`src/rtl/fractal_mem_pkg.sv`:
```
// Shared definitions for the fractal renderer's frame-buffer write path.
// Holds the default bus widths, the layout of a queued write, and a small
// helper for sizing index fields.

package fractal_mem_pkg;

   // Default widths of a frame-buffer write.
   localparam int FM_DATA_WIDTH = 16;
   localparam int FM_ADDR_WIDTH = 32;

   // One queued memory write. Address sits in the upper bits so that a
   // flattened word reads {addr, data}.
   typedef struct packed {
      logic [FM_ADDR_WIDTH-1:0] addr;
      logic [FM_DATA_WIDTH-1:0] data;
   } write_req_t;

   // Width of an index able to name n items. Never narrower than one bit,
   // so a single-item case still gets a legal vector.
   function automatic int idx_width(input int n);
      return (n > 1) ? $clog2(n) : 1;
   endfunction

endpackage

```
`src/rtl/sync_fifo.sv`:
```
// Single-clock FIFO with registered occupancy.
// Push is ignored while full and pop is ignored while empty, so the caller
// may drive either strobe freely. The head word reads as zero while empty.

module sync_fifo
   import fractal_mem_pkg::*;
#(
   parameter  int WIDTH = FM_ADDR_WIDTH + FM_DATA_WIDTH,
   parameter  int DEPTH = 4,
   localparam int PTR_W = $clog2(DEPTH),
   localparam int CNT_W = PTR_W + 1
) (
   input  logic             clock,
   input  logic             reset,
   input  logic             push,
   input  logic [WIDTH-1:0] push_data,
   input  logic             pop,
   output logic             full,
   output logic             empty,
   output logic [CNT_W-1:0] count,
   output logic [WIDTH-1:0] head
);

   logic [WIDTH-1:0] mem [DEPTH];
   logic [PTR_W-1:0] wr_ptr;
   logic [PTR_W-1:0] rd_ptr;
   logic             do_push;
   logic             do_pop;

   assign full    = (count == CNT_W'(DEPTH));
   assign empty   = (count == '0);
   assign do_push = push & ~full;
   assign do_pop  = pop & ~empty;

   // Pointer and occupancy bookkeeping. DEPTH is a power of two, so the
   // pointers wrap naturally when they overflow.
   always_ff @(posedge clock or posedge reset) begin
      // NOTE: state registers take non-blocking assignments so every flop
      // samples the pre-edge values, independent of statement order.
      if (reset) begin
         wr_ptr <= '0;
         rd_ptr <= '0;
         count  <= '0;
      end else begin
         if (do_push) begin
            wr_ptr <= wr_ptr + 1'b1;
         end
         if (do_pop) begin
            rd_ptr <= rd_ptr + 1'b1;
         end
         unique case ({do_push, do_pop})
            2'b10:   count <= count + 1'b1;
            2'b01:   count <= count - 1'b1;
            default: count <= count;
         endcase
      end
   end

   // Storage write.
   always_ff @(posedge clock) begin
      // NOTE: the array is deliberately left without reset; occupancy and
      // the zeroed head below already hide stale contents, and a reset would
      // prevent the array from mapping onto plain storage.
      if (do_push) begin
         mem[wr_ptr] <= push_data;
      end
   end

   assign head = empty ? '0 : mem[rd_ptr];

   // Occupancy can never exceed the physical depth.
   a_count_bounded: assert property (
      @(posedge clock) disable iff (reset) count <= CNT_W'(DEPTH));

endmodule

```
`src/rtl/write_arbiter_rr.sv`:
```
// N-to-1 write arbiter between the per-pixel solvers and the frame-buffer
// write port. One solver is accepted per cycle, by round robin or fixed
// priority, and its word is queued in an output FIFO so acceptance keeps
// going while the memory side stalls.
//
// in_ack depends only on in_valid, the round-robin pointer and the queue
// occupancy; there is no combinational path from out_ack to in_ack, so a
// full queue refuses a word even on a cycle where memory drains an entry.

module write_arbiter_rr
   import fractal_mem_pkg::*;
#(
   parameter  int NUM_SOLVERS = 2,
   parameter  int DATA_WIDTH  = FM_DATA_WIDTH,
   parameter  int ADDR_WIDTH  = FM_ADDR_WIDTH,
   parameter  int FIFO_DEPTH  = 4,
   parameter  int RR_MODE     = 1,
   localparam int IDX_W       = idx_width(NUM_SOLVERS),
   localparam int CNT_W       = $clog2(FIFO_DEPTH) + 1
) (
   input  logic                                   clock,
   input  logic                                   reset,
   input  logic [NUM_SOLVERS-1:0][DATA_WIDTH-1:0] in_data,
   input  logic [NUM_SOLVERS-1:0][ADDR_WIDTH-1:0] in_addr,
   input  logic [NUM_SOLVERS-1:0]                 in_valid,
   output logic [NUM_SOLVERS-1:0]                 in_ack,
   output logic [DATA_WIDTH-1:0]                  out_data,
   output logic [ADDR_WIDTH-1:0]                  out_addr,
   output logic                                   out_write_en,
   input  logic                                   out_ack,
   output logic [CNT_W-1:0]                       fifo_count,
   output logic [IDX_W-1:0]                       grant_idx
);

   localparam bit USE_RR = (RR_MODE != 0);

   // Queued word; same {addr, data} layout as write_req_t, sized by the
   // parameters of this instance.
   typedef struct packed {
      logic [ADDR_WIDTH-1:0] addr;
      logic [DATA_WIDTH-1:0] data;
   } word_t;

   logic [IDX_W-1:0] rr_ptr;     // last solver granted
   logic [IDX_W-1:0] winner;
   logic [IDX_W-1:0] cand;
   logic             found;
   logic             can_push;
   logic             grant;
   logic             fifo_full;
   logic             fifo_empty;
   word_t            push_word;
   word_t            head_word;

   // Reset also masks the grant, so nothing is acked or queued while the
   // block is held in reset.
   assign can_push = ~fifo_full;
   assign grant    = ~reset & can_push & (|in_valid);

   // Winner search: upward from the slot after the last grant in round
   // robin, upward from zero in fixed priority.
   always_comb begin
      // NOTE: every variable written here gets a default first; a path that
      // leaves one unassigned would infer a latch.
      winner = '0;
      cand   = '0;
      found  = 1'b0;
      for (int k = 0; k < NUM_SOLVERS; k++) begin
         if (USE_RR) begin
            cand = IDX_W'((int'(rr_ptr) + 1 + k) % NUM_SOLVERS);
         end else begin
            cand = IDX_W'(k);
         end
         if (!found && in_valid[cand]) begin
            winner = cand;
            found  = 1'b1;
         end
      end
   end

   // One-hot acknowledge to the winning solver.
   always_comb begin
      in_ack = '0;
      if (grant) begin
         in_ack[winner] = 1'b1;
      end
   end

   assign grant_idx = winner;

   // Round-robin pointer; moves only on a cycle that actually grants. The
   // reset value makes the first search start at solver 0.
   always_ff @(posedge clock or posedge reset) begin
      if (reset) begin
         rr_ptr <= IDX_W'(NUM_SOLVERS - 1);
      end else if (grant && USE_RR) begin
         rr_ptr <= winner;
      end
   end

   assign push_word.addr = in_addr[winner];
   assign push_word.data = in_data[winner];

   sync_fifo #(
      .WIDTH ($bits(word_t)),
      .DEPTH (FIFO_DEPTH)
   ) u_out_fifo (
      .clock     (clock),
      .reset     (reset),
      .push      (grant),
      .push_data (push_word),
      .pop       (out_ack),
      .full      (fifo_full),
      .empty     (fifo_empty),
      .count     (fifo_count),
      .head      (head_word)
   );

   // The head is held in storage until popped, so out_* stay stable while
   // memory stalls; an empty queue presents zeros.
   assign out_write_en = ~fifo_empty;
   assign out_data     = head_word.data;
   assign out_addr     = head_word.addr;

   // At most one solver is acknowledged per cycle.
   a_grant_onehot: assert property (
      @(posedge clock) disable iff (reset) $onehot0(in_ack));

   // A full queue never acknowledges, whatever out_ack does.
   a_no_grant_when_full: assert property (
      @(posedge clock) disable iff (reset) fifo_full |-> (in_ack == '0));

endmodule
```
`config.mk`:
```
export PLATFORM = asap7
export DESIGN_NAME = write_arbiter_rr
export DESIGN_NICKNAME = d
export VERILOG_FILES = /design/src/rtl/fractal_mem_pkg.sv /design/src/rtl/sync_fifo.sv /design/src/rtl/write_arbiter_rr.sv
export SDC_FILE = /design/constraint.sdc
export NUM_CORES = 1
export LEC_CHECK = 0
export ABC_AREA = 1
export BUFFER_PORTS_ARGS = -buffer_cell BUFx2_ASAP7_75t_R
export CAP_MARGIN = 20
export CORE_MARGIN = 1
export CORE_UTILIZATION = 40
export CORNER = TC
export CTS_CLUSTER_SIZE = 16
export DETAILED_ROUTE_END_ITERATION = 7
export PLACE_DENSITY_LB_ADDON = 0.3
export SLEW_MARGIN = 20
export SYNTH_ARGS = -nofsm -noshare
export SYNTH_HDL_FRONTEND = slang
export SYNTH_SLANG_ARGS = --single-unit
export TNS_END_PERCENT = 50
```
`constraint.sdc`:
```
# times in ps, capacitances in fF
create_clock -name clock -period 290 [get_ports clock]
set_input_delay 72.5 -clock clock [delete_from_list [all_inputs] [get_ports clock]]
set_output_delay 72.5 -clock clock [all_outputs]
set_load 0.5 [all_outputs]
```
`asap7_excerpts/config.mk`:
```
# From asap7/config.mk (excerpt)
# A value set with ?= is a default, which the design's own settings replace.
export DONT_USE_CELLS          = *x1p*_ASAP7* *xp*_ASAP7*
export DONT_USE_CELLS          += SDF* ICG*
export PLACE_DENSITY ?= 0.60
export MIN_ROUTING_LAYER       ?= M2
export MIN_CLK_ROUTING_LAYER   ?= M4
export MAX_ROUTING_LAYER       ?= M7
```
`asap7_excerpts/tech.lef`:
```
# From asap7/lef/asap7_tech_1x_201209.lef (excerpt)
LAYER M1
  TYPE ROUTING ;
  DIRECTION VERTICAL ;
  PITCH 0.036 ;
  WIDTH 0.018 ;
END M1
LAYER M2
  TYPE ROUTING ;
  DIRECTION HORIZONTAL ;
  WIDTH 0.018 ;
  PITCH 0.045 0.036 ;
END M2
LAYER M3
  TYPE ROUTING ;
  DIRECTION VERTICAL ;
  PITCH 0.036 ;
  WIDTH 0.018 ;
END M3
LAYER M4
  TYPE ROUTING ;
  DIRECTION HORIZONTAL ;
  PITCH 0.048 ;
  WIDTH 0.024 ;
END M4
LAYER M5
  TYPE ROUTING ;
  DIRECTION VERTICAL ;
  PITCH 0.048 ;
  WIDTH 0.024 ;
END M5
LAYER M6
  TYPE ROUTING ;
  DIRECTION HORIZONTAL ;
  PITCH 0.064 ;
  WIDTH 0.032 ;
END M6
LAYER M7
  TYPE ROUTING ;
  DIRECTION VERTICAL ;
  PITCH 0.064 ;
  WIDTH 0.032 ;
  TYPE ROUTING ;
  DIRECTION VERTICAL ;
END M7
# From asap7/lef/asap7sc7p5t_28_R_1x_220121a.lef (excerpt)
SITE asap7sc7p5t
  CLASS CORE ;
  SIZE 0.054 BY 0.270 ;
END asap7sc7p5t
```
`asap7_excerpts/setRC.tcl`:
```
# From asap7/setRC.tcl (excerpt)
# Resistance in kohm and capacitance in fF, per um of wire. Final timing uses extracted values instead.
set_layer_rc -layer M2 -resistance 4.62311E-02 -capacitance 1.84542E-01
set_layer_rc -layer M3 -resistance 3.63251E-02 -capacitance 1.53955E-01
set_layer_rc -layer M4 -resistance 2.03083E-02 -capacitance 1.89434E-01
set_layer_rc -layer M5 -resistance 1.93005E-02 -capacitance 1.71593E-01
set_layer_rc -layer M6 -resistance 1.18619E-02 -capacitance 1.76146E-01
set_layer_rc -layer M7 -resistance 1.25311E-02 -capacitance 1.47030E-01
set_wire_rc -signal -resistance 3.23151E-02 -capacitance 1.73323E-01
set_wire_rc -clock -resistance 5.13971E-02 -capacitance 1.44549E-01
```
`asap7_excerpts/cells.lib`:
```
/* An excerpt, not the whole library; the values are those that the flow read. Cells: for some kinds
   of gate, the type with the most total area after synthesis of run 1. It also covers part of the
   worst setup path after synthesis of run 1. Delay tables are given for some arcs of that path, cut
   to the rows and columns near its slews and loads. Where several tables fit an arc's edges, the
   slowest sets its delay; tables that set no delay on this path are left out. Further tables are
   examples, with their first few index points only. All files have the units and conditions of the
   first. Everything else is left out. */
/* asap7/lib/NLDM/asap7sc7p5t_AO_RVT_TT_nldm_211120.lib.gz */
library (asap7sc7p5t_AO_RVT_TT_nldm_211120) {
  delay_model : table_lookup;
  capacitive_load_unit (1,ff);
  leakage_power_unit : "1pW";
  time_unit : "1ps";
  voltage_unit : "1V";
  nom_temperature : 25;
  nom_voltage : 0.7;
  operating_conditions (PVT_0P7V_25C) {
    process : 1;
    temperature : 25;
    voltage : 0.7;
  }
  lu_table_template (delay_template_7x7_x1) {
    variable_1 : input_net_transition;
    variable_2 : total_output_net_capacitance;
  }
  power_lut_template (power_template_7x7_x1) {
    variable_1 : input_transition_time;
    variable_2 : total_output_net_capacitance;
  }
  cell (AO21x1_ASAP7_75t_R) {
    area : 0.08748;
    leakage_power () {
      value : 121.333;
    }
    pin (Y) {
      direction : output;
      function : "(A1 * A2) + (B)";
      internal_power () {
        related_pin : "B";
        when : "(!A1 * !A2)";
        rise_power (power_template_7x7_x1) {
          index_1 ("5, 10, 20");
          index_2 ("0.72, 1.44");
          values ( \
            "0.101072, 0.105126", \
            "0.096912, 0.100737", \
            "0.092836, 0.0960597" \
          );
        }
      }
    }
    pin (A1) {
      direction : input;
      capacitance : 0.556025;
    }
    pin (A2) {
      direction : input;
      capacitance : 0.57002;
    }
    pin (B) {
      direction : input;
      capacitance : 0.570737;
    }
  }
  cell (AOI21x1_ASAP7_75t_R) {
    area : 0.11664;
    pin (Y) {
      direction : output;
      function : "(!A1 * !B) + (!A2 * !B)";
      timing () {
        related_pin : "B";
        timing_sense : negative_unate;
        timing_type : combinational;
        when : "(A1 * !A2)";
        cell_rise (delay_template_7x7_x1) {
          index_1 ("20, 40, 80");
          index_2 ("0.36, 0.72, 1.44");
          values ( \
            "13.0771, 14.8806, 17.9231", \
            "16.8376, 19.17, 23.2923", \
            "21.7051, 24.8988, 30.3837" \
          );
        }
      }
    }
    pin (A1) {
      direction : input;
      capacitance : 1.11252;
    }
    pin (A2) {
      direction : input;
      capacitance : 0.963289;
    }
    pin (B) {
      direction : input;
      capacitance : 1.13437;
    }
  }
}
/* asap7/lib/NLDM/asap7sc7p5t_INVBUF_RVT_TT_nldm_220122.lib.gz */
library (asap7sc7p5t_INVBUF_RVT_TT_nldm_211120) {
  lu_table_template (delay_template_7x7_x1) {
    variable_1 : input_net_transition;
    variable_2 : total_output_net_capacitance;
  }
  cell (BUFx4f_ASAP7_75t_R) {
    area : 0.11664;
    pin (Y) {
      direction : output;
      function : "A";
      timing () {
        related_pin : "A";
        timing_sense : positive_unate;
        timing_type : combinational;
        cell_fall (delay_template_7x7_x1) {
          index_1 ("10, 20");
          index_2 ("2.88, 5.76, 11.52");
          values ( \
            "19.3682, 22.2991, 27.5197", \
            "22.941, 25.9408, 31.1485" \
          );
        }
      }
    }
    pin (A) {
      direction : input;
      capacitance : 1.00419;
    }
  }
  cell (BUFx6f_ASAP7_75t_R) {
    area : 0.1458;
    pin (Y) {
      direction : output;
      function : "A";
      timing () {
        related_pin : "A";
        timing_sense : positive_unate;
        timing_type : combinational;
        cell_fall (delay_template_7x7_x1) {
          index_1 ("10, 20");
          index_2 ("2.88, 5.76, 11.52");
          values ( \
            "17.6858, 19.9362, 23.7036", \
            "21.2604, 23.4789, 27.2467" \
          );
        }
      }
    }
    pin (A) {
      direction : input;
      capacitance : 1.20287;
    }
  }
  cell (INVx2_ASAP7_75t_R) {
    area : 0.05832;
    pin (Y) {
      direction : output;
      function : "!A";
      timing () {
        related_pin : "A";
        timing_sense : negative_unate;
        timing_type : combinational;
        cell_fall (delay_template_7x7_x1) {
          index_1 ("20, 40");
          index_2 ("1.44, 2.88");
          values ( \
            "9.59509, 12.9774", \
            "12.5998, 17.2747" \
          );
        }
      }
    }
    pin (A) {
      direction : input;
      capacitance : 1.19281;
    }
  }
}
/* asap7/lib/NLDM/asap7sc7p5t_OA_RVT_TT_nldm_211120.lib.gz */
library (asap7sc7p5t_OA_RVT_TT_nldm_211120) {
  cell (OAI21x1_ASAP7_75t_R) {
    area : 0.11664;
    leakage_power () {
      value : 140.085;
    }
    pin (Y) {
      direction : output;
      function : "(!A1 * !A2) + (!B)";
    }
    pin (A1) {
      direction : input;
      capacitance : 1.1124;
    }
    pin (A2) {
      direction : input;
      capacitance : 0.952497;
    }
    pin (B) {
      direction : input;
      capacitance : 1.25069;
    }
  }
}
/* asap7/lib/NLDM/asap7sc7p5t_SEQ_RVT_TT_nldm_220123.lib */
library (asap7sc7p5t_SEQ_RVT_TT_nldm_220123) {
  lu_table_template (delay_template_7x7) {
    variable_1 : input_net_transition;
    variable_2 : total_output_net_capacitance;
  }
  power_lut_template (passive_power_template_7x1) {
    variable_1 : input_transition_time;
  }
  cell (DFFASRHQNx1_ASAP7_75t_R) {
    area : 0.37908;
    pin (QN) {
      direction : output;
      function : "IQN";
      timing () {
        related_pin : "CLK";
        timing_sense : non_unate;
        timing_type : rising_edge;
        cell_fall (delay_template_7x7) {
          index_1 ("5, 10, 20");
          index_2 ("1.44, 2.88, 5.76");
          values ( \
            "58.133, 67.2161, 80.6453", \
            "59.8579, 68.9454, 82.3745", \
            "63.2169, 72.3062, 85.7377" \
          );
        }
      }
    }
    pin (CLK) {
      direction : input;
      capacitance : 0.462899;
    }
    pin (D) {
      direction : input;
      capacitance : 0.561679;
    }
    pin (RESETN) {
      direction : input;
      capacitance : 0.73979;
    }
    pin (SETN) {
      direction : input;
      capacitance : 1.07945;
    }
    ff (IQN,IQNN) {
      clear : "!SETN";
      clocked_on : "CLK";
      next_state : "!D";
      preset : "!RESETN";
    }
  }
  cell (DFFHQNx1_ASAP7_75t_R) {
    area : 0.2916;
    leakage_power () {
      value : 229.737;
    }
    pin (QN) {
      direction : output;
      function : "IQN";
    }
    pin (CLK) {
      direction : input;
      capacitance : 0.474736;
      internal_power () {
        when : "(!D * !QN)";
        fall_power (passive_power_template_7x1) {
          index_1 ("5, 10, 20");
          values ( \
            "0.573837, 0.570405, 0.564506" \
          );
        }
      }
    }
    pin (D) {
      direction : input;
      capacitance : 0.558822;
    }
    ff (IQN,IQNN) {
      clocked_on : "CLK";
      next_state : "!D";
    }
  }
}
/* asap7/lib/NLDM/asap7sc7p5t_SIMPLE_RVT_TT_nldm_211120.lib.gz */
library (asap7sc7p5t_SIMPLE_RVT_TT_nldm_211120) {
  lu_table_template (delay_template_7x7_x1) {
    variable_1 : input_net_transition;
    variable_2 : total_output_net_capacitance;
  }
  cell (NAND2x1_ASAP7_75t_R) {
    area : 0.08748;
    pin (Y) {
      direction : output;
      function : "(!A) + (!B)";
      timing () {
        related_pin : "A";
        timing_sense : negative_unate;
        timing_type : combinational;
        cell_rise (delay_template_7x7_x1) {
          index_1 ("20, 40, 80, 160");
          index_2 ("1.44, 2.88");
          values ( \
            "18.7545, 24.5881", \
            "25.3203, 32.1452", \
            "34.8475, 43.9521", \
            "48.1528, 60.5689" \
          );
        }
      }
    }
    pin (A) {
      direction : input;
      capacitance : 0.990183;
    }
    pin (B) {
      direction : input;
      capacitance : 0.990331;
    }
  }
  cell (NOR2x1_ASAP7_75t_R) {
    area : 0.08748;
    leakage_power () {
      value : 82.0628;
    }
    pin (Y) {
      direction : output;
      function : "(!A * !B)";
    }
    pin (A) {
      direction : input;
      capacitance : 1.00136;
    }
    pin (B) {
      direction : input;
      capacitance : 1.01718;
    }
  }
}
```
# Cells and area after synthesis of run 1, for the excerpt's cell types

Instances and area:

| cell                          | count | area of all instances (um2) |
|---|---|---|
| DFFHQNx1                      | 192   | 55.987 |
| AO21x1                        | 344   | 30.093 |
| NOR2x1                        | 203   | 17.758 |
| AOI21x1                       | 53    | 6.182 |
| OAI21x1                       | 51    | 5.949 |
| NAND2x1                       | 59    | 5.161 |
| DFFASRHQNx1                   | 8     | 3.033 |
| BUFx6f                        | 15    | 2.187 |
| BUFx4f                        | 6     | 0.700 |
| INVx2                         | 1     | 0.058 |
| types not in the excerpt (14) | 187   | 15.119 |
| all cells                     | 1119  | 142.228 |

# Cell delays on the worst setup path before layout of run 1

OpenSTA, ideal clock, no wires.

Kind: flip-flop to output port
Clock arrival at the launching flip-flop: 0.0 ps

Arc by arc:

| cell        | arc       | edge in and out | slew at the input (ps) | fanout | output load (fF) | cell delay (ps) |
|---|---|---|---|---|---|---|
| DFFASRHQNx1 | CLK to QN | rise to fall    | 0.0                    | 4      | 5.06             | 75.6 |
| NAND2x1     | A to Y    | fall to rise    | 52.0                   | 3      | 2.59             | 34.2 |
| INVx1       | A to Y    | rise to fall    | 38.4                   | 3      | 3.00             | 24.5 |
| NAND2x1     | B to Y    | fall to rise    | 28.1                   | 2      | 1.69             | 20.2 |
| INVx2       | A to Y    | rise to fall    | 32.0                   | 3      | 2.27             | 13.8 |
| BUFx6f      | A to Y    | fall to fall    | 14.9                   | 10     | 11.07            | 25.1 |
| BUFx4f      | A to Y    | fall to fall    | 17.3                   | 10     | 11.32            | 30.0 |
| AOI21x1     | B to Y    | fall to rise    | 23.5                   | 1      | 0.50             | 14.5 |

Arrival time: 237.9 ps
Data required time: 217.5 ps
Slack: -20.4 ps

==> results of run 1 <==
## cells by family (layout without fill, tap and decap cells)
kind of cell    count (synthesis)  in the layout
buf+inv                       153            371
flops                         200            200
other cells                     1              8
simple gates                  271            273
xor+xnor                        4              4
compound gates                490            490
## metrics by stage
stage	power (mW)	cells	setup TNS, ps	util	cell area, um2
3_3_place_gp	4.36	1416	-16.5	0.456	160
6_report	5.33	1484	-4499	0.501	176
3_5_place_dp	4.37	1416	-19.4	0.456	160
2_1_floorplan	3.83	1126	-126	-	143
5_1_grt	5.53	1484	-6421	0.501	176
4_1_cts	5.10	1454	-4458	0.478	167
## final cells by class
| type | count | area (um2) | share of cell area |
|---|---|---|---|
| tie cells | 8 | 0.350 | 0.00199 |
| clock buffers | 24 | 4.83 | 0.0275 |
| repair buffers | 274 | 30.0 | 0.171 |
| flip-flops and latches | 200 | 59.0 | 0.336 |
| clock inverters | 8 | 1.30 | 0.00739 |
| well taps | 138 | 4.02 | 0.0229 |
| multi-input cells | 767 | 73.0 | 0.416 |
| inverters | 65 | 3.05 | 0.0174 |
## power breakdown
part	switching (mW)	total [mW]	internal [mW]
Sequential	0.296	1.87	1.57
Clock	0.315	0.677	0.362
Combinational	1.21	2.78	1.57
Total	1.83	5.33	3.50
## registers in the layout, summed over array words and instances (netlist names)
signal and count:
u_out_fifo.mem 192, u_out_fifo.count 3, u_out_fifo.wr_ptr 2, u_out_fifo.rd_ptr 2
rr_ptr 1
## placed cells by master (no fill, tap or decap)
cell type,Yosys,final
BUFx24,0,2
DFFHQNx1,192,192
BUFx10,0,18
NAND3x2,1,1
INVx3,0,4
CKINVDCx6p67,0,2
BUFx16f,0,2
NOR3x1,1,1
AOI21x1,53,53
OAI21x1,51,51
XOR2x2,4,4
AO21x1,344,343
NOR2x2,4,26
AO21x2,42,43
DFFASRHQNx1,8,8
INVx1,63,57
INVx2,1,4
INVx5,0,1
NOR2x1,203,183
BUFx3,16,72
NAND2x2,1,2
INVx4,1,2
BUFx4f,6,6
BUFx6f,15,56
OR3x1,1,1
NAND2x1,59,58
BUFx12f,4,21
INVx6,0,3
TIEHIx1,1,8
BUFx2,47,117
BUFx4,0,4
NAND3x1,1,1
## repair_timing
item                       4_1_cts  5_1_grt
gates resized for setup         28      118
setup buffers                    6       13
setup endpoints to repair       56      200
cloned                           0       17
pin swaps                        6       21
## critical path, cell delays in order (launching register included)
cell	delay, ps
DFFASRHQNx1	74
INVx3	25
BUFx12f	26
AO21x1	27
AO21x1	25
AOI21x1	15
BUFx3	20
## routing by layer
metal	wire length [um]	up-vias	global-route usage
M7	0	-	0
M6	0	0	0
M5	107	2	0.0240
M4	239	103	0.0213
M3	1450	467	0.158
M2	1340	5422	0.194
M1	-	4129	-
## worst max path at each step
stage,from,to,slack (ps),cells past startpoint
after global placement,u_out_fifo.rd_ptr[1],out_addr[13],-3,5
final,u_out_fifo.rd_ptr[1],out_addr[6],-90,6
after global routing,u_out_fifo.rd_ptr[1],out_addr[6],-106,6
after floorplan,u_out_fifo.count[1],out_addr[11],-5,7
after detailed placement,u_out_fifo.rd_ptr[1],out_addr[13],-3,5
after CTS,u_out_fifo.rd_ptr[1],out_addr[30],-93,5
==> impl_metrics.py, run 1 <==
metrics = {
    "critical_path": {
        "path_class": "flip-flop to primary output",
        "required_ps": 218,
        "critPathLaunchType": "flip-flop",
        "end_kind": "primary output",
        "critPathArrivalTime_ps": 307,
        "reg2reg_to": "u_out_fifo.mem[0][47]",
        "crit_fanout": 21,
        "ff2ff_setup_slack_ps": -12,
        "reg2regPathDepth": 10,
        "rr_startpoint": "u_out_fifo.count[2]",
    },
    "cts": {
        "h-tree-depth": 4,
        "clock_latency_ps": 87,
        "cts_buffers": 17,
        "clk_path_buf_depth": 2,
        "clk_pin_slew_ps": 19,
        "clock-root-buffer": "BUFx4",
        "cts_tree": "done",
        "clock_sinks": 200,
        "cts_hold_buf": 0,
    },
    "logic_synthesis": {
        "synth.avg_cell_area_um2": 0.127,
        "synth-seq-area-share": 0.415,
        "synth_comb_area_leader": "compound AO/OA/AOI/OAI gates",
        "async_reset_ff_frac": 0.0400,
        "synth-simple-area-share": 0.171,
        "ys_seq_elements": 200,
        "synthTopCellsByCount": "344 x AO21x1, 203 x NOR2x1, 192 x DFFHQNx1",
        "synth_compound_area_frac": 0.327,
        "synthFlopType": "DFFHQNx1",
        "synth_xor_area_frac": 0.00451,
        "ys_warn_count": 1,
        "synth_area_leaders": "DFFHQNx1 39%, AO21x1 21%, NOR2x1 12%, AOI21x1 4.3%, OAI21x1 4.2%",
        "ys_types": 24,
        "synth_fa_ha_area_frac": 0,
        "synth_top_cell_by_area": "DFFHQNx1",
        "synth_top_area_share": 0.394,
        "post_synth_inst_count": 1119,
        "yosysMostFrequentCell": "AO21x1",
        "synthesis.area_um2": 142,
    },
    "placed_design": {
        "post-dp-hpwl_um": 2080,
        "preCtsSetupSlack_ps": -2.84,
        "port_buffers": 155,
        "gp_congestion": 0.538,
    },
    "finish": {
        "nFillCells": 1788,
        "num-nets-final": 1434,
        "diodes": 0,
        "drive_gt1_frac": 0.290,
        "syn_to_final_growth_pct": 23.4,
    },
    "global_route": {
        "grt_pass1_wl_um": 4590,
        "grt.overflow.total": 0,
        "grt_pass1_vias": 9367,
        "grt_use_total": 0.0813,
        "grt_max_degree": 42,
    },
    "detailed_routing": {
        "vias": 10100,
        "wl_per_cell_um": 2.11,
        "drt_first_pass_iters": 4,
        "wl_um": 3130,
        "drt_iter0_markers": 203,
        "viasPerCell": 6.82,
        "ant_nets": 0,
        "drc": 0,
    },
    "die": {
        "start_util": 0.406,
        "io_pins": 156,
        "die_area_um2": 435,
        "fp-row-count": 69,
        "fp.dieW_um": 20.9,
        "die_h_um": 20.9,
        "core_um2": 350,
    },
    "sta": {
        "skew_ps": 6.45,
        "timing.final.ws_setup_ps": -90.0,
        "slew_headroom": 0.803,
        "rsz0062_at_grt": "yes",
        "period_share": 1.31,
        "hold_viol": 0,
        "worstMarginPinSlew_ps": 63.1,
        "drv_slew": 0,
        "clock.fmax_ghz": 2.63,
        "min_period_ps": 380,
        "hold_ws_ps": 9.29,
        "setup_viol": 92,
    },
    "status": {
        "violations": "setup timing",
        "outcome": "complete, but fails checks",
    },
    "hold_path": {
        "hp-class": "primary input to async pin",
    },
    "power": {
        "vdd_ir_drop_max_uv": 7640,
        "power-per-cell-area_nw_per_um2": 30400,
        "p_leak_nw": 155,
    },
    "run": {
        "drv_cap": 0,
    },
}
Power figures use the tool's default switching activity.
==> run 2: changes to the inputs <==
- ABC_AREA: 1 -> 0
==> run 2 against run 1 <==
The flow still finishes with violations (setup timing). Area after synthesis up 29%. Wire length up 40%. Cell count up 7.3%. Hold slack better by 18 ps. Critical path depth unchanged. Largest power group unchanged. Cell area up 19%. Power up 16%. Clock-buffer cell count unchanged. Die area up 26%. Critical endpoint is now out_addr[27]. Largest cell class unchanged.
==> impl_metrics.py, run 2 <==
metrics = {
    "placed_design": {
        "place_area_um2": 197,
        "post-dp-hpwl_um": 2770,
        "gp_congestion": 0.541,
        "port_buffers": 155,
    },
    "sta": {
        "rsz0062_at_grt": "yes",
        "min_period_ps": 377,
        "period_share": 1.30,
        "worstMarginPinSlew_ps": 237,
        "fin_setup_tns_ps": -5695,
        "slew_headroom": 0.260,
        "hold_ws_ps": 27.0,
        "skew_ps": 7.32,
        "clock.fmax_ghz": 2.65,
        "timing.final.ws_setup_ps": -86.8,
        "drv_slew": 0,
        "hold_viol": 0,
        "setup_viol": 101,
    },
    "logic_synthesis": {
        "synthesis.area_um2": 183,
        "synth_top_cell_by_area": "DFFHQNx1",
        "synth.avg_cell_area_um2": 0.141,
        "synthFlopType": "DFFHQNx1",
        "ys_warn_count": 1,
        "synthTopCellsByCount": "241 x OA21x2, 199 x INVx1, 192 x AO31x2, 192 x DFFHQNx1, 146 x OA211x2",
        "ys_seq_elements": 200,
        "synth_top_area_share": 0.305,
        "post_synth_inst_count": 1302,
        "synth_area_leaders": "DFFHQNx1 31%, AO31x2 24%, OA21x2 13%, OA211x2 9.3%, INVx1 4.7%",
        "ys_types": 32,
        "async_reset_ff_frac": 0.0400,
        "yosysMostFrequentCell": "OA21x2",
        "synth-seq-area-share": 0.322,
    },
    "cts": {
        "cts_buffers": 17,
        "cts_tree": "done",
        "clock_latency_ps": 81,
        "cts_hold_buf": 0,
        "clock-root-buffer": "BUFx8",
        "clock_sinks": 200,
        "clk_pin_slew_ps": 17,
        "clk_path_buf_depth": 2,
        "h-tree-depth": 4,
    },
    "critical_path": {
        "crit_slowest_cell": "DFFASRHQNx1",
        "required_ps": 218,
        "critPathMaxStageDelay_ps": 66,
        "critPathLaunchType": "flip-flop",
        "path_class": "flip-flop to primary output",
        "reg2regPathDepth": 6,
        "critical_path.cell_chain": "BUFx6f > BUFx6f > NAND2x1 > OA211x2 > OA21x2 > BUFx2",
        "path_common_cell": "BUFx6f",
        "end_kind": "primary output",
        "crit_fanout": 16,
        "critPathArrivalTime_ps": 304,
    },
    "detailed_routing": {
        "wl_m3_um": 2070,
        "m2_length_um": 1840,
        "m4WireLength_um": 346,
        "drc": 0,
        "ant_nets": 0,
        "vias": 12800,
        "wl_um": 4370,
        "drt_iter0_markers": 280,
        "wl_per_cell_um": 2.74,
        "drt_first_pass_iters": 4,
        "viasPerCell": 8.02,
        "top_layer_used": "M5",
    },
    "finish": {
        "top_regs": "u_out_fifo.mem: 192 flops, u_out_fifo.count: 3 flops",
        "multi_input_area_um2": 103,
        "regMostFlops": "u_out_fifo.mem",
        "layout_common_cells": "241 x OA21x2, 196 x INVx1, 192 x AO31x2, 192 x DFFHQNx1, 152 x BUFx2",
        "final_common_cell": "OA21x2",
        "seq_area_um2": 59.0,
        "largest_reg_flops": 192,
        "num-nets-final": 1525,
        "syn_to_final_growth_pct": 13.6,
        "final_cell_area_um2": 208,
        "diodes": 0,
        "nFillCells": 2111,
        "drive_gt1_frac": 0.608,
    },
    "status": {
        "violations": "setup timing",
        "outcome": "complete, but fails checks",
    },
    "power": {
        "vdd_ir_drop_max_uv": 8680,
        "p_leak_nw": 167,
        "power-per-cell-area_nw_per_um2": 29600,
        "power_mw": 6.17,
    },
    "die": {
        "start_util": 0.408,
        "die_area_um2": 548,
        "die_h_um": 23.4,
        "core_um2": 449,
        "fp.dieW_um": 23.4,
        "io_pins": 156,
        "fp-row-count": 78,
    },
    "global_route": {
        "grt_pass1_wl_um": 6610,
        "grt_max_degree": 78,
        "grt_pass1_vias": 11800,
        "grt.overflow.total": 0,
        "grt_use_total": 0.0938,
    },
    "hold_path": {
        "hp-class": "primary input to async pin",
    },
    "run": {
        "drv_cap": 0,
    },
}
## run 2: cell count changes after synthesis, moves of 5 or more
cell / previous run / this run
AOI21x1: 53 / 1
INVx1: 63 / 199
AND2x2: 0 / 5
BUFx3: 16 / 7
OAI21x1: 51 / 1
NAND2x1: 59 / 96
AO31x2: 0 / 192
AO21x2: 42 / 0
OA211x2: 0 / 146
NOR2x1: 203 / 4
OA21x2: 0 / 241
BUFx2: 47 / 113
AO21x1: 344 / 52
## run 2: final timing paths
check                                      from                    end  slack, ps
setup / recovery           u_out_fifo.rd_ptr[0]           out_addr[27]        -87
hold / removal                            reset    u_out_fifo.count[1]         27
setup reg to reg            u_out_fifo.count[0]  u_out_fifo.mem[1][30]        -40
hold reg to reg            u_out_fifo.mem[1][3]   u_out_fifo.mem[1][3]         72
max in group asynchronous                 reset                 rr_ptr        220
min in group clock                   in_data[9]   u_out_fifo.mem[2][9]         44
## run 2: layout make-up
type,instances,area share
multi-input combinational,757,0.497
sequential,200,0.283
timing repair buffer,238,0.108
inverter,202,0.0431
clock buffer,24,0.0375
tap,156,0.0218
clock inverter,8,0.00728
tie,8,0.00168
## run 2: timing repair
item | CTS | global route
endpoints found under the hold margin | 0 | 0
setup buffers | 3 | 2
endpoints found under the setup margin | 54 | 85
pin swaps | 2 | 4
cloned | 4 | 1
gates resized for setup | 22 | 6
## run 2: cell families after synthesis
kind of cell	after synthesis	share of synthesized area
XOR/XNOR	4	0.00350
flip-flops	200	0.322
AND/OR/NAND/NOR	119	0.0619
other	1	0.000239
AO/OA/AOI/OAI	634	0.498
buffers and inverters	344	0.114
## run 2: worst max-delay path: cells and delay by family, from the launching register on
| family | cells | cell delay, ps |
|---|---|---|
| simple gates | 1 | 11 |
| compound gates | 2 | 60 |
| flops | 1 | 66 |
| buf+inv | 3 | 81 |
## run 2: layer usage
metal / up-vias / track usage
M6: 0 / 0
M3: 649 / 0.187
M7: - / 0
M5: 0 / 0.0180
M1: 4794 / -
M2: 7226 / 0.227
M4: 99 / 0.0238
## run 2: stage by stage
step	setup slack (ps)	instances	utilization
floorplan	-3.16	1309	-
global placement	-2.99	1551	0.438
detailed placement	-2.97	1551	0.438
CTS	-90.4	1590	0.462
global route	-95.5	1593	0.464
finish	-86.8	1593	0.464
## run 2: where the power goes
group	switching, mW	total (mW)	internal [mW]
Clock	0.369	0.971	0.602
Combinational	1.49	3.37	1.88
Sequential	0.222	1.82	1.60
==> run 3: changes to the inputs <==
- CORE_MARGIN: 1 -> unset
- GPL_TIMING_DRIVEN: unset -> 0
- RECOVER_POWER: unset -> 50
==> run 3 against run 2 <==
The run still ends with setup timing unresolved. Cell count is 5.8% higher. Critical endpoint is now in_ack[0]. Hold slack worse by 9.6 ps. Largest cell class unchanged. Register-to-register slack improved by 33 ps. Global-route usage increased by 0.97 points. Highest routed layer is now M7. Cell area increased by 4.7%. Sequential power is essentially flat. Sequential cell count is the same. Clock-buffer cell count decreased by 1. Via count is 5.3% higher.
==> impl_metrics.py, run 3 (same netlist as run 2, synthesis figures left out) <==
metrics = {
    "status": {
        "outcome": "complete, but fails checks",
        "violations": "setup timing",
    },
    "finish": {
        "nFillCells": 2108,
        "fin_util": 0.485,
        "layout_common_cells": "241 x OA21x2, 196 x INVx1, 192 x AO31x2, 192 x DFFHQNx1, 186 x BUFx2",
        "final_cell_area_um2": 218,
        "top_regs": "u_out_fifo.mem: 192 flops, u_out_fifo.count: 3 flops",
        "final_common_cell": "OA21x2",
        "largest_reg_flops": 192,
        "regMostFlops": "u_out_fifo.mem",
        "drive_gt1_frac": 0.633,
        "syn_to_final_growth_pct": 18.9,
        "diodes": 0,
        "num-nets-final": 1618,
    },
    "power": {
        "power-per-cell-area_nw_per_um2": 29600,
        "p_leak_nw": 184,
        "vdd_ir_drop_max_uv": 9060,
    },
    "global_route": {
        "grt_max_degree": 19,
        "grt_pass1_vias": 12200,
        "grt.overflow.total": 0,
        "grt_use_total": 0.104,
        "grt_pass1_wl_um": 7110,
    },
    "sta": {
        "worstMarginPinSlew_ps": 98.8,
        "min_period_ps": 381,
        "clock.fmax_ghz": 2.62,
        "fin_setup_tns_ps": -4488,
        "rsz0062_at_grt": "yes",
        "drv_slew": 0,
        "setup_viol": 68,
        "period_share": 1.31,
        "hold_viol": 0,
        "slew_headroom": 0.691,
        "skew_ps": 7.81,
        "timing.final.ws_setup_ps": -91.2,
    },
    "placed_design": {
        "gp_congestion": 0.562,
        "place_area_um2": 200,
        "port_buffers": 155,
        "post-dp-hpwl_um": 3410,
    },
    "cts": {
        "clock_sinks": 200,
        "h-tree-depth": 4,
        "cts_hold_buf": 0,
        "clock_latency_ps": 82,
        "clock-root-buffer": "BUFx8",
        "cts_tree": "done",
        "clk_pin_slew_ps": 16,
        "cts_buffers": 17,
        "clk_path_buf_depth": 2,
    },
    "critical_path": {
        "critPathArrivalTime_ps": 309,
        "critPathLaunchType": "flip-flop",
        "end_kind": "primary output",
        "required_ps": 218,
        "path_class": "flip-flop to primary output",
        "crit_fanout": 4,
    },
    "hold_path": {
        "hp-class": "primary input to async pin",
    },
    "detailed_routing": {
        "wl_per_cell_um": 2.92,
        "viasPerCell": 7.97,
        "wl_m3_um": 2290,
        "vias": 13400,
        "wl_um": 4920,
        "m4WireLength_um": 480,
        "drt_iter0_markers": 213,
        "ant_nets": 0,
        "drt_first_pass_iters": 4,
        "m2_length_um": 2000,
        "drc": 0,
    },
    "die": {
        "die_area_um2": 548,
        "die_h_um": 23.4,
        "io_pins": 156,
        "fp.dieW_um": 23.4,
        "fp-row-count": 78,
        "start_util": 0.408,
        "core_um2": 449,
    },
    "run": {
        "drv_cap": 0,
    },
}
## run 3: cell count changes in the layout (fill, tap and decap cells not counted), moves of 4 or more
cell / before / now
BUFx2: 152 / 186
BUFx3: 32 / 73
BUFx10: 6 / 2
BUFx4f: 5 / 13
BUFx12f: 6 / 21
## run 3: where the power goes
part	internal, mW	switching (mW)	total (mW)	leakage [nW]
clock	0.577	0.374	0.951	13.2
combinational	2.09	1.59	3.69	126
sequential	1.60	0.215	1.81	45.2
## run 3: cell type report
type                            instances  area, um2  share of cell area
Multi-Input combinational cell        757        104               0.475
Sequential cell                       200       59.0               0.271
Timing Repair Buffer                  192       16.3              0.0748
Buffer                                139       16.2              0.0742
Inverter                              202       8.97              0.0411
Clock buffer                           23       7.46              0.0342
Tap cell                              156       4.55              0.0209
Clock inverter                          9       1.62             0.00742
Tie cell                                8      0.350             0.00160
## run 3: critical path, stage by stage, from the launching register on
cell and delay [ps]:
DFFASRHQNx1 78, INVx2 14, OR3x2 39, BUFx6f 23
BUFx12f 19, BUFx12f 17, AND3x1 16, BUFx3 17
## run 3: path summary, 6_finish.rpt
| path | end | cells after the start | start | slack [ps] |
|---|---|---|---|---|
| setup / recovery | in_ack[0] | 7 | u_out_fifo.count[1] | -91 |
| hold / removal | u_out_fifo.count[1] | 2 | reset | 17 |
| setup reg to reg | u_out_fifo.mem[1][20] | 5 | u_out_fifo.wr_ptr[0] | -7 |
| hold reg to reg | u_out_fifo.mem[3][43] | 3 | u_out_fifo.mem[3][43] | 73 |
| max in group asynchronous | rr_ptr | 2 | reset | 215 |
| min in group clock | u_out_fifo.mem[2][37] | 3 | in_addr[21] | 42 |
## run 3: routing by layer
| layer | GRT usage | part of all wire |
|---|---|---|
| M6 | 0 | 0 |
| M4 | 0.0305 | 0.098 |
| M2 | 0.253 | 0.41 |
| M3 | 0.198 | 0.46 |
| M7 | 0 | 0.0014 |
| M5 | 0.0244 | 0.030 |
## run 3: stage by stage
step	hold WS, ps	setup WS [ps]	cells	power, mW
floorplan	69.7	-3.16	1309	4.54
CTS	18.5	-89.5	1674	6.38
global placement	71.8	-90.4	1620	5.14
detailed placement	72.0	-92.1	1620	5.15
global route	16.6	-99.2	1686	6.64
finish	17.4	-91.2	1686	6.45
## run 3: what timing repair did
action / CTS / global route
pin swaps: 9 / 36
setup endpoints to repair: 155 / 198
gates cloned: 1 / 6
gates resized for setup: 148 / 47
setup buffers: 21 / 10
